**src/rtl/if_pkg.sv**
```systemverilog
// Shared types and constants for the instruction-fetch stage.
package if_pkg;

  typedef enum logic [1:0] {
    IDLE  = 2'd0,
    FETCH = 2'd1,
    DROP  = 2'd2,
    HOLD  = 2'd3
  } if_state_e;

  typedef enum logic [1:0] {
    PC_HOLD  = 2'd0,
    PC_INC   = 2'd1,
    PC_REDIR = 2'd2,
    PC_SAVED = 2'd3
  } pc_sel_e;

  localparam int IF_ID_W   = 64;
  localparam int NPC_MSB   = 63;
  localparam int NPC_LSB   = 32;
  localparam int INSTR_MSB = 31;
  localparam int INSTR_LSB = 0;

  localparam logic [31:0] NOP_INSTR = 32'h0;

endpackage

```
**src/rtl/if_pc_unit.sv**
```systemverilog
// Program counter register and next-PC selection for the fetch stage.
module if_pc_unit
  import if_pkg::*;
#(
  parameter logic [31:0] RESET_PC = 32'h0000_0000,
  parameter int          PC_STEP  = 4
) (
  input  logic        clk,
  input  logic        reset,
  input  logic [1:0]  pc_sel,
  input  logic [31:0] redirect_pc,
  input  logic [31:0] saved_target,
  output logic [31:0] pc,
  output logic [31:0] pc_inc
);

  logic [31:0] pc_next;

  // Modulo-2^32 increment: the top word wraps silently to zero.
  assign pc_inc = pc + 32'(PC_STEP);

  always_comb begin
    pc_next = pc;
    case (pc_sel)
      PC_INC:   pc_next = pc_inc;
      PC_REDIR: pc_next = redirect_pc;
      PC_SAVED: pc_next = saved_target;
      default:  pc_next = pc;
    endcase
  end

  always_ff @(posedge clk) begin
    if (reset) pc <= RESET_PC;
    else       pc <= pc_next;
  end

endmodule

```
**src/rtl/if_stage.sv**
```systemverilog
// Instruction-fetch stage: PC, imem req/ready fetch FSM and IF/ID bundle register.
// Optional build macro IF_PERF_CNT_EN adds fetch_cnt / bubble_cnt counters.
module if_stage
  import if_pkg::*;
#(
  parameter logic [31:0] RESET_PC = 32'h0000_0000,
  parameter int          PC_STEP  = 4
) (
  input  logic               clk,
  input  logic               reset,
  input  logic               stall,
  input  logic               redirect,
  input  logic [31:0]        redirect_pc,
  output logic               imem_req,
  output logic [31:0]        imem_addr,
  input  logic [31:0]        imem_rdata,
  input  logic               imem_ready,
  output logic [IF_ID_W-1:0] if_id_bundle,
  output logic               if_id_valid,
  output logic [1:0]         state_dbg
`ifdef IF_PERF_CNT_EN
  ,
  output logic [31:0]        fetch_cnt,
  output logic [31:0]        bubble_cnt
`endif
);

  // Handshake: a fetch completes on any rising edge where imem_req && imem_ready;
  // imem_addr is held constant from the rise of imem_req until that edge.

  if_state_e   state, state_next;
  pc_sel_e     pc_sel;
  logic [31:0] pc, pc_inc;
  logic [31:0] saved_target, saved_next;
  logic [31:0] hold_buf, hold_next;
  logic [31:0] redir_aligned;
  logic [31:0] instr_src;
  logic        load_valid, load_bubble;

  assign redir_aligned = redirect_pc & ~32'h3;
  assign imem_req      = (state == FETCH) || (state == DROP);
  assign imem_addr     = pc;
  assign state_dbg     = state;
  assign instr_src     = (state == HOLD) ? hold_buf : imem_rdata;

  if_pc_unit #(
    .RESET_PC (RESET_PC),
    .PC_STEP  (PC_STEP)
  ) u_pc (
    .clk          (clk),
    .reset        (reset),
    .pc_sel       (pc_sel),
    .redirect_pc  (redir_aligned),
    .saved_target (saved_target),
    .pc           (pc),
    .pc_inc       (pc_inc)
  );

  always_comb begin
    state_next  = state;
    pc_sel      = PC_HOLD;
    saved_next  = saved_target;
    hold_next   = hold_buf;
    load_valid  = 1'b0;
    load_bubble = 1'b0;
    case (state)
      IDLE: state_next = FETCH;
      FETCH: begin
        if (redirect) begin
          load_bubble = 1'b1;
          if (imem_ready) begin
            pc_sel = PC_REDIR;
          end else begin
            // Request stays on the bus with its old address until it is accepted.
            saved_next = redir_aligned;
            state_next = DROP;
          end
        end else if (imem_ready) begin
          if (!stall) begin
            load_valid = 1'b1;
            pc_sel     = PC_INC;
          end else begin
            hold_next  = imem_rdata;
            state_next = HOLD;
          end
        end else if (!stall) begin
          load_bubble = 1'b1;
        end
      end
      DROP: begin
        if (redirect) saved_next = redir_aligned;
        if (imem_ready) begin
          pc_sel     = redirect ? PC_REDIR : PC_SAVED;
          state_next = FETCH;
        end
      end
      HOLD: begin
        if (redirect) begin
          load_bubble = 1'b1;
          pc_sel      = PC_REDIR;
          state_next  = FETCH;
        end else if (!stall) begin
          load_valid = 1'b1;
          pc_sel     = PC_INC;
          state_next = FETCH;
        end
      end
      default: state_next = IDLE;
    endcase
  end

  always_ff @(posedge clk) begin
    if (reset) begin
      state        <= IDLE;
      saved_target <= 32'h0;
      hold_buf     <= 32'h0;
      if_id_bundle <= '0;
      if_id_valid  <= 1'b0;
    end else begin
      state        <= state_next;
      saved_target <= saved_next;
      hold_buf     <= hold_next;
      if (load_valid) begin
        if_id_bundle[NPC_MSB:NPC_LSB]     <= pc_inc;
        if_id_bundle[INSTR_MSB:INSTR_LSB] <= instr_src;
        if_id_valid                       <= 1'b1;
      end else if (load_bubble) begin
        if_id_bundle[NPC_MSB:NPC_LSB]     <= 32'h0;
        if_id_bundle[INSTR_MSB:INSTR_LSB] <= NOP_INSTR;
        if_id_valid                       <= 1'b0;
      end
    end
  end

`ifdef IF_PERF_CNT_EN
  always_ff @(posedge clk) begin
    if (reset) begin
      fetch_cnt  <= 32'h0;
      bubble_cnt <= 32'h0;
    end else begin
      if (load_valid)  fetch_cnt  <= fetch_cnt + 32'h1;
      if (load_bubble) bubble_cnt <= bubble_cnt + 32'h1;
    end
  end
`endif

endmodule
```
**config.mk**
```make
export PLATFORM = asap7
export DESIGN_NAME = if_stage
export DESIGN_NICKNAME = d
export VERILOG_FILES = /design/src/rtl/if_pkg.sv /design/src/rtl/if_pc_unit.sv /design/src/rtl/if_stage.sv
export SDC_FILE = /design/constraint.sdc
export NUM_CORES = 1
export LEC_CHECK = 0
export BUFFER_PORTS_ARGS = -buffer_cell BUFx4_ASAP7_75t_R
export CORE_MARGIN = 1
export CORE_UTILIZATION = 51
export CORNER = BC
export CTS_BUF_LIST = BUFx16f_ASAP7_75t_R
export DETAILED_ROUTE_END_ITERATION = 12
export PLACE_DENSITY = 0.89
export SLEW_MARGIN = 20
export SYNTH_ARGS = -nofsm -noshare
export SYNTH_HDL_FRONTEND = slang
export SYNTH_SLANG_ARGS = --single-unit
```
**constraint.sdc**
```tcl
# times in ps, capacitances in fF
create_clock -name clk -period 230 [get_ports clk]
set_clock_uncertainty 10 [all_clocks]
set_input_delay 11.5 -clock clk [delete_from_list [all_inputs] [get_ports clk]]
set_output_delay 11.5 -clock clk [all_outputs]
set_load 1 [all_outputs]
```
==> results.md, run 1 <==
* Clock power frac at 45.7%
* Initial core utilization at 51.7%
* DP Worst Slack at 2.23 ps
* Most frequent cells in the layout: BUFx4 (162), DFFHQNx1 (156), BUFx2 (149)
* Leakage at 106 nW
* Max-slew headroom at 67.9%
* GR Util All Layers at 12.3%
* Crit Path Category: flop to flop
* M2 Wirelength at 955 um
* M4 wire length at 375 um
* R2R Path End: u_pc.pc[29]
* Detailed-router iteration count before antenna repair at 4
* Clk buf depth at 2
* H-tree levels at 4
* Share of cells above drive strength 1 at 52.1%
* Worst Path Max Fanout at 6
* Compound-cell area share of the yosys netlist at about a quarter
* Outcome: complete, no violations
* Leading cell type in the layout, fill and taps excluded: BUFx4
* Critical Path End: u_pc.pc[29]
* Detailed Place HPWL at approximately 1800 um
* WL M3 at 1450 um
* Sink Count at between 150 and 200
* Die W at 16.7 um
* Main combinational cell family by area after synthesis: compound AO/OA/AOI/OAI gates
* Vias at 9569
* Netlist Area Pre-Place at 110 um^2
* Power Dens Cells at 18900 nW/um^2
* RSZ-0062 raised after global routing: false
* Psw at 0.726 mW
* Avg Cell Area, Syn at 0.127 um^2
* Cts bufs inserted at 17
* Port Buffer Count at 162
* Worst Setup SP: u_pc.pc[5]
* Worst-Skew Late Latency at 48 ps
* Congestion Overflow GR at 0
* I/O Pins at about 170
* Vias in the first global route at just under 9000
* Sequential Power Share at 39.3%
* Area delta synth->final at 36.7%
* CP arrival at between 200 and 250 ps
* Worst-path clk slew at 11 ps
* Adder-cell area share of the yosys netlist at 0%
* 1st-iter DRT viols at between 200 and 250
* Mapped Cells at between 800 and 900
* Synth Register Bits at 157
* DR WL/cell at 2.16 um
* Nets at 1272
* Via density at 7.23
* Diodes inserted at 0
* Sequential area share after synthesis at 41.5%
* Hold WC Path Type: input pin to flop
* Die area at 279 um^2
* Internal power at 2.12 mW
* Largest net degree at the start of global routing at 50
* Std cell rows at 54
* Core area at 213 um^2
* Number of nets with antenna violations after routing at 0
* Yosys warns at 1
* Synth cell types at 33
* Root buffer selected by CTS: BUFx16f
* Comb power frac at 15.1%
* Final period util at 98.3%
* Peak VDD IR at 9.13 mV
* Max-cap violations at 0
* Final hold slack at 4.54 ps
* Critical Path RT at 253 ps
* CTS tree: done
* XOR/XNOR share of the synthesized area at 1.32%
* Simple-gate area share of the yosys netlist at 22.1%
* R2R depth at 7
* Max Slew Vio Count at 0
* Final setup vio count at 0
* Drt drc at 0
* Final WL at 2860 um
* GPL Wtd Cong at 0.598
* Fin crit period at 226 ps
* Critical Path End Type: flop
* First-pass GRT wire length at 4480 um
* Final Hold Fails at 0
* Worst setup SP type: flop
* Die Ht at ~17 um
* Max Clk Rate at 4430 MHz
* Setup slack after layout at 4.02 ps
* Crit Reg-Reg Startpoint: u_pc.pc[5]
* Worst Tran Pin Value at approximately 100 ps
* Reg2Reg Setup Slack at roughly 4.0 ps
* Sw Share at 25.5%
-- cell families after synthesis --
group                     after synthesis
AOI/OAI and AO/OA                     234
xor gates and xnor gates                9
buffers and inverters                 197
DFF                                   157
other                                   1
and+or+nand+nor                       272
-- registers in the layout (all words and copies together) (netlist names) --
signal        cells
if_id_bundle     62
u_pc.pc          30
if_id_valid       1
saved_target     30
state_dbg         2
hold_buf         32
-- worst max-delay path, cell delays in order, from the launching register on --
cell and delay, ps:
DFFHQNx1 38, OR5x1 36, BUFx6f 16, OR3x1 22, OR3x2 31, OR3x1 27, AO21x2 23, OAI21x1 6
-- area by class of cell --
| cell class | instances | area, um^2 |
|---|---|---|
| Clock buffer | 19 | 6.09 |
| Sequential cell | 157 | 45.8 |
| Multi-Input combinational cell | 515 | 53.9 |
| Clock inverter | 13 | 1.84 |
| Timing Repair Buffer | 380 | 34.1 |
| Fill cell | 875 | 62.7 |
| Inverter | 128 | 5.61 |
| Tie cell | 4 | 0.175 |
| Tap cell | 108 | 3.15 |
-- how the worst min path moves through the flow --
stage,start,to,slack (ps),depth (start not counted)
2_1_floorplan,imem_rdata[0],hold_buf[0],13,1
3_3_place_gp,if_id_bundle[56],if_id_bundle[56],25,1
3_5_place_dp,if_id_bundle[56],if_id_bundle[56],25,1
4_1_cts,redirect_pc[17],u_pc.pc[17],0.2,4
5_1_grt,redirect_pc[25],u_pc.pc[25],2,5
6_report,redirect_pc[25],u_pc.pc[25],5,5
-- synth_stat cells --
library cell | n | area, um^2
AND2x2 | 50 | 4.37
AND3x1 | 11 | 0.962
AND4x1 | 1 | 0.102
AO211x2 | 1 | 0.233
AO21x1 | 26 | 2.27
AO221x1 | 6 | 0.875
AO222x2 | 2 | 0.350
AO22x1 | 7 | 0.919
AO32x1 | 44 | 5.13
AOI211x1 | 1 | 0.175
AOI21x1 | 8 | 0.933
AOI22x1 | 1 | 0.146
BUFx2 | 68 | 4.96
BUFx6f | 1 | 0.146
DFFHQNx1 | 157 | 45.8
INVx1 | 128 | 5.60
NAND2x1 | 108 | 9.45
NOR2x1 | 18 | 1.57
NOR3x1 | 1 | 0.160
OA211x2 | 72 | 8.40
OA21x2 | 24 | 2.45
OA222x2 | 13 | 2.27
OA22x2 | 2 | 0.292
OAI21x1 | 16 | 1.87
OAI22x1 | 11 | 1.60
OR2x2 | 39 | 3.41
OR3x1 | 23 | 2.01
OR4x1 | 12 | 1.22
OR5x1 | 9 | 1.05
TIELOx1 | 1 | 0.0437
XNOR2x1 | 1 | 0.175
XNOR2x2 | 6 | 0.962
XOR2x2 | 2 | 0.321
-- repair_timing --
action / CTS / global route
pin swaps: 2 / 2
cloned: 0 / 1
endpoints found under the setup margin: 6 / 16
hold endpoints to repair: 89 / 0
hold buffers: 148 / 0
gates resized for setup: 1 / 6
setup buffers: 2 / 2
-- power by group through the flow --
stage	logic, mW	registers (mW)	clock network, mW
after floorplan	0.236	1.15	0
after global placement	0.358	1.15	0
after detailed placement	0.361	1.15	0
after CTS	0.419	1.12	1.31
after global routing	0.444	1.12	1.34
final	0.429	1.12	1.30
-- metal layers --
layer / up-vias / part of all wire [%] / track usage [%]
M1: 3646 / - / -
M2: 4954 / 33 / 27.2
M3: 855 / 51 / 25.8
M4: 114 / 13 / 3.67
M5: 0 / 2.7 / 3.04
M6: 0 / 0 / 0
M7: - / 0 / 0
-- through the flow --
stage / cells / setup TNS [ps] / util [%] / cell area (um^2) / power [mW]
floorplan: 873 / -50.6 / - / 110 / 1.38
finish: 1324 / 0 / 70.6 / 151 / 2.85
detailed placement: 1139 / 0 / 61.5 / 131 / 1.51
global placement: 1139 / 0 / 61.5 / 131 / 1.50
global route: 1324 / 0 / 70.6 / 151 / 2.90
CTS: 1321 / 0 / 70.4 / 150 / 2.85
(Power assumes the default switching activity.)
==> run 2: changes to the inputs <==
MAX_ROUTING_LAYER = M5   (was default)
==> results.md, run 2 (synthesis results as in run 1) <==
* Final period util at 102%
* Critical Path End Type: flop
* Cts bufs inserted at 17
* Post-Place Cell Area at 131 um^2
* Power Dens Cells at 19200 nW/um^2
* Final WL at 2920 um
* Diodes inserted at 0
* Final Cell Area at around 150 um^2
* Tot Pwr at 2.90 mW
* Fin crit period at 236 ps
* Vias at between 9000 and 10000
* Worst setup SP type: flop
* Hold Crit Start: imem_rdata[3]
* Outcome: finished, violations left
* Vias in the first global route at 8733
* Detailed-router iteration count before antenna repair at 6
* # fillers at 872
* Port Buffer Count at 162
* Final hold slack at 3.90 ps
* Root buffer selected by CTS: BUFx16f
* Congestion Overflow GR at 0
* GPL Wtd Cong at roughly 0.66
* Peak VDD IR at 10.4 mV
* Die area at 279 um^2
* 1st-iter DRT viols at around 320
* Leading cell type in the layout, fill and taps excluded: BUFx4
* GR Util All Layers at 15.7%
* Via density at 7.21
* Crit Reg-Reg Startpoint: u_pc.pc[12]
* Max-cap violations at 0
* Most frequent cells in the layout: BUFx4 (162), BUFx2 (157), DFFHQNx1 (156)
* Number of nets with antenna violations after routing at 0
* Nets at 1280
* Biggest regs: if_id_bundle (62), hold_buf (32)
* Share of cells above drive strength 1 at 52.5%
* I/O Pins at 169
* Hold WC Path Type: input pin to flop
* CTS tree: done
* Die Ht at 16.7 um
* Max Slew Vio Count at 0
* Std cell rows at 54
* Setup slack after layout at -5.70 ps
* CP arrival at between 200 and 300 ps
* Worst-Skew Late Latency at 54 ps
* Area delta synth->final at 37.2%
* Crit Path Category: flop to flop
* Register bank with the most flops: if_id_bundle
* Worst Path Max Fanout at 3
* Worst Tran Pin Value at about 96 ps
* Detailed Place HPWL at 1840 um
* Clk buf depth at 2
* RSZ-0062 raised after global routing: true
* DR WL/cell at 2.19 um
* Largest net degree at the start of global routing at 50
* Largest register FFs at 62
* Final Hold Fails at 0
* Core area at between 200 and 250 um^2
* Die W at 16.7 um
* Worst-path clk slew at 10 ps
* Sink Count at 157
* Leakage at between 100 and 150 nW
* Critical Path RT at 260 ps
* Final design utilization at between 70% and 80%
* Max Clk Rate at 4240 MHz
* Drt drc at 0
* H-tree levels at 4
* Initial core utilization at 51.7%
* Final setup vio count at 2
* Fin cells at 1332
* Max-slew headroom at 69.9%
* First-pass GRT wire length at about 4400 um
* # placed instances at around 1100
* Worst Setup SP: u_pc.pc[12]
* Failing checks: setup timing
-- run 2: where the power goes --
part | leakage, nW | switching, mW | internal [mW] | total [mW]
registers | 25.8 | 0.0285 | 1.09 | 1.12
clock network | 7.50 | 0.496 | 0.858 | 1.35
logic | 73.3 | 0.186 | 0.243 | 0.430
-- run 2: final cells by class --
class | instances | area, um^2 | share of cell area (%)
tie cells | 4 | 0.175 | 0.116
repair buffers | 388 | 34.7 | 22.9
well taps | 108 | 3.15 | 2.08
multi-input cells | 515 | 54.0 | 35.7
inverters | 128 | 5.61 | 3.71
clock buffers | 21 | 6.74 | 4.45
clock inverters | 11 | 1.11 | 0.733
flip-flops and latches | 157 | 45.8 | 30.3
-- run 2: worst max-delay path: stages (launching register included) --
cell and delay, ps:
DFFHQNx2 41, OR4x1 30, OR5x1 31, OR5x1 37, OR3x1 29, XNOR2x1 19
AO32x1 24
-- run 2: what timing repair did --
item / in CTS / in global routing
hold endpoints to repair: 88 / 41
gates resized for setup: 0 / 11
endpoints found under the setup margin: 8 / 26
setup buffers: 1 / 3
cloned: 0 / 0
hold buffers: 125 / 32
pin swaps: 2 / 10
-- run 2: stage by stage --
step                TNS, ps  setup slack (ps)
floorplan             -50.6             -11.9
global placement          0              5.70
detailed placement        0              1.21
CTS                       0              1.65
global route          -26.9             -8.77
finish                -9.60             -5.70
-- run 2: final timing paths --
path,depth (start not counted),slack (ps),end
worst min-delay path,4,4,hold_buf[3]
worst max-delay path,6,-6,if_id_bundle[63]
worst min register to register,1,25,if_id_bundle[54]
worst max register to register,6,-6,if_id_bundle[63]
-- run 2: metal layers --
layer	track usage, %	share of wire [%]	wire, um	vias up
M1	-	-	-	3662
M2	27.1	33	967	4963
M3	25.2	50	1470	848
M4	3.25	13	373	134
M5	3.10	3.6	106	0
M6	-	0	0	0
M7	-	0	0	-
==> run 3: changes to the inputs <==
PLACE_DENSITY = 0.88   (was 0.89)
SYNTH_HIERARCHICAL = 1   (was default)
SYNTH_MINIMUM_KEEP_SIZE = 0   (was default)
==> results.md, run 3 <==
* Outcome: complete, no violations
* Fin crit period at 230 ps
* Worst Tran Pin Value at between 100 and 150 ps
* Netlist Area Pre-Place at between 100 and 150 um^2
* Max Clk Rate at 4360 MHz
* Synth cell types at 39
* Synth area leaders: DFFHQNx1 (42%), OA211x2 (9.8%), NAND2x1 (7.2%)
* Max-cap violations at 0
* Worst-Skew Late Latency at 47 ps
* Critical Path End Type: flop
* Worst-path clk slew at 10 ps
* Max Slew Vio Count at 0
* Reg2Reg Setup Slack at slightly below 0.5 ps
* Async SR Flop Fraction at 0%
* Synth Register Bits at roughly 160
* Crit-path most repeated cell: BUFx6f
* Largest register FFs at 64
* Synth top area share at 41.6%
* Sw Share at 24.1%
* Die W at approximately 17 um
* Worst setup SP type: flop
* R2R depth at 9
* Root buffer selected by CTS: BUFx16f
* Comb power frac at ~17%
* Max-slew headroom at about three fifths
* Number of nets with antenna violations after routing at 0
* Hold Path Depth at 4
* Sequential area share after synthesis at 41.6%
* Avg Cell Area, Syn at 0.128 um^2
* Drt drc at 0
* I/O Pins at 169
* 1st-iter DRT viols at 298
* Main synth FF type: DFFHQNx1
* Die Ht at 16.9 um
* Nets at 1263
* Biggest regs: if_id_bundle (64), hold_buf (32), u_pc/pc (32)
* Most common cell in the netlist: DFFHQNx1
* Power Dens Cells at 20300 nW/um^2
* Area delta synth->final at 33.7%
* Port Buffer Count at between 150 and 200
* Clk buf depth at 2
* Hold WC Path Type: input pin to flop
* Yosys top cell by area: DFFHQNx1
* Share of cells above drive strength 1 at 51.2%
* Largest net degree at the start of global routing at 45
* Final design utilization at 69.9%
* Diodes inserted at 0
* Via density at 7.07
* Detailed Place HPWL at 1780 um
* Leakage at 108 nW
* Vias in the first global route at 8780
* Detailed-router iteration count before antenna repair at 4
* GPL Wtd Cong at 0.635
* DR WL/cell at ~2 um
* RSZ-0062 raised after global routing: true
* Initial core utilization at 52.3%
* Worst path slowest cell: DFFHQNx1
* Setup TNS at 0 ps
* GR Util All Layers at 14.7%
* Final period util at 99.8%
* Cts bufs inserted at 17
* Critical Path RT at approximately 260 ps
* Critical Path Max Stage Delay at between 40 and 50 ps
* CP arrival at 255 ps
* Die area at 285 um^2
* Mapped Cells at 881
* Register bank with the most flops: if_id_bundle
* Leading cell type in the layout, fill and taps excluded: BUFx4
* Peak VDD IR at approximately 9.4 mV
* Psw at between 0.7 and 0.8 mW
* Yosys warns at 33
* Clock power frac at 45.2%
* Worst-path cell chain: OR2x2 -> AO21x1 -> AOI21x1 -> BUFx6f -> NOR2x2 -> BUFx6f -> NAND2x1 -> OA211x2 -> OA21x2
* Std cell rows at 54
* Worst Path Max Fanout at 12
* Final Hold Fails at 0
* First-pass GRT wire length at ~4200 um
* Core area at 216 um^2
* H-tree levels at 4
* Sink Count at 161
* Final setup vio count at 0
* Sequential Power Share at 37.9%
* Vias at 9300
* Post-synth top cells: DFFHQNx1 (161), INVx1 (140), OA211x2 (95)
* Congestion Overflow GR at 0
* Most frequent cells in the layout: BUFx4 (166), DFFHQNx1 (161), INVx1 (140)
* Final WL at 2680 um
* Crit Path Category: flop to flop
* Internal power at between 2 and 2.5 mW
* CTS tree: done
[run 3: cell types whose count changed in the layout (fill, tap and decap cells not counted), moves of 13 or more]
cell,delta
NAND2x1,-15
AO22x1,+25
BUFx2,-29
OA222x2,-13
OR3x1,+27
XNOR2x2,+14
INVx1,+13
AND2x2,-15
OA211x2,+23
[run 3: final cells by class]
class / count / area [um^2]
multi-input combinational: 507 / 53.3
fill: 949 / 65.0
clock inverter: 10 / 0.758
clock buffer: 22 / 7.06
inverter: 142 / 6.34
sequential: 161 / 46.9
tie: 4 / 0.175
tap: 108 / 3.15
timing repair buffer: 361 / 33.0
[run 3: timing repair]
item                                    in CTS  in global routing
hold buffers                               128                  0
endpoints found under the setup margin       0                  8
resized for setup                            0                  1
endpoints found under the hold margin      102                  0
setup buffers                                0                  6
[run 3: metrics by stage]
stage | instances | hold slack [ps] | total power [mW] | cell area (um^2) | setup WS, ps
global route | 1315 | 2.09 | 3.12 | 151 | -2.22
finish | 1315 | 2.61 | 3.06 | 151 | 0.496
CTS | 1309 | 0.0800 | 3.06 | 150 | 0.304
floorplan | 884 | -2.18 | 1.50 | 113 | -1.59
global placement | 1149 | 28.6 | 1.64 | 133 | 5.08
detailed placement | 1149 | 28.9 | 1.65 | 133 | 2.60
[run 3: worst paths after layout]
path | start | end
max | state_dbg[0] | u_pc/pc[20]
max reg2reg | state_dbg[0] | u_pc/pc[20]
min reg2reg | if_id_bundle[26] | if_id_bundle[26]
min | reset | u_pc/pc[5]
[run 3: cell families after synthesis]
kind of cell,count (synthesis),share of synthesized area (%)
AO/OA/AOI/OAI,238,24.3
XOR/XNOR,23,3.28
buffers and inverters,212,11.2
flip-flops,161,41.6
other,1,0.0388
AND/OR/NAND/NOR,246,19.6
[run 3: layer usage]
layer  vias to the layer above  GRT usage (%)  wire length [um]
M1                        3592              -                 -
M2                        4928           24.7               941
M3                         648           23.5              1320
M4                         132           3.13               292
M5                           0           3.73               127
M6                           0              -                 0
M7                           -              -                 0
[run 3: critical path: cells and delay by family (launching register included)]
| kind | cells | cell delay, ps |
|---|---|---|
| compound gates | 4 | 71 |
| flops | 1 | 46 |
| buf+inv | 2 | 41 |
| simple gates | 3 | 45 |
[run 3: power groups by stage]
stage	Clock (mW)	Sequential [mW]	Combinational (mW)
global route	1.42	1.16	0.538
global placement	0	1.19	0.454
finish	1.38	1.16	0.519
CTS	1.39	1.16	0.509
floorplan	0	1.20	0.301
detailed placement	0	1.19	0.459
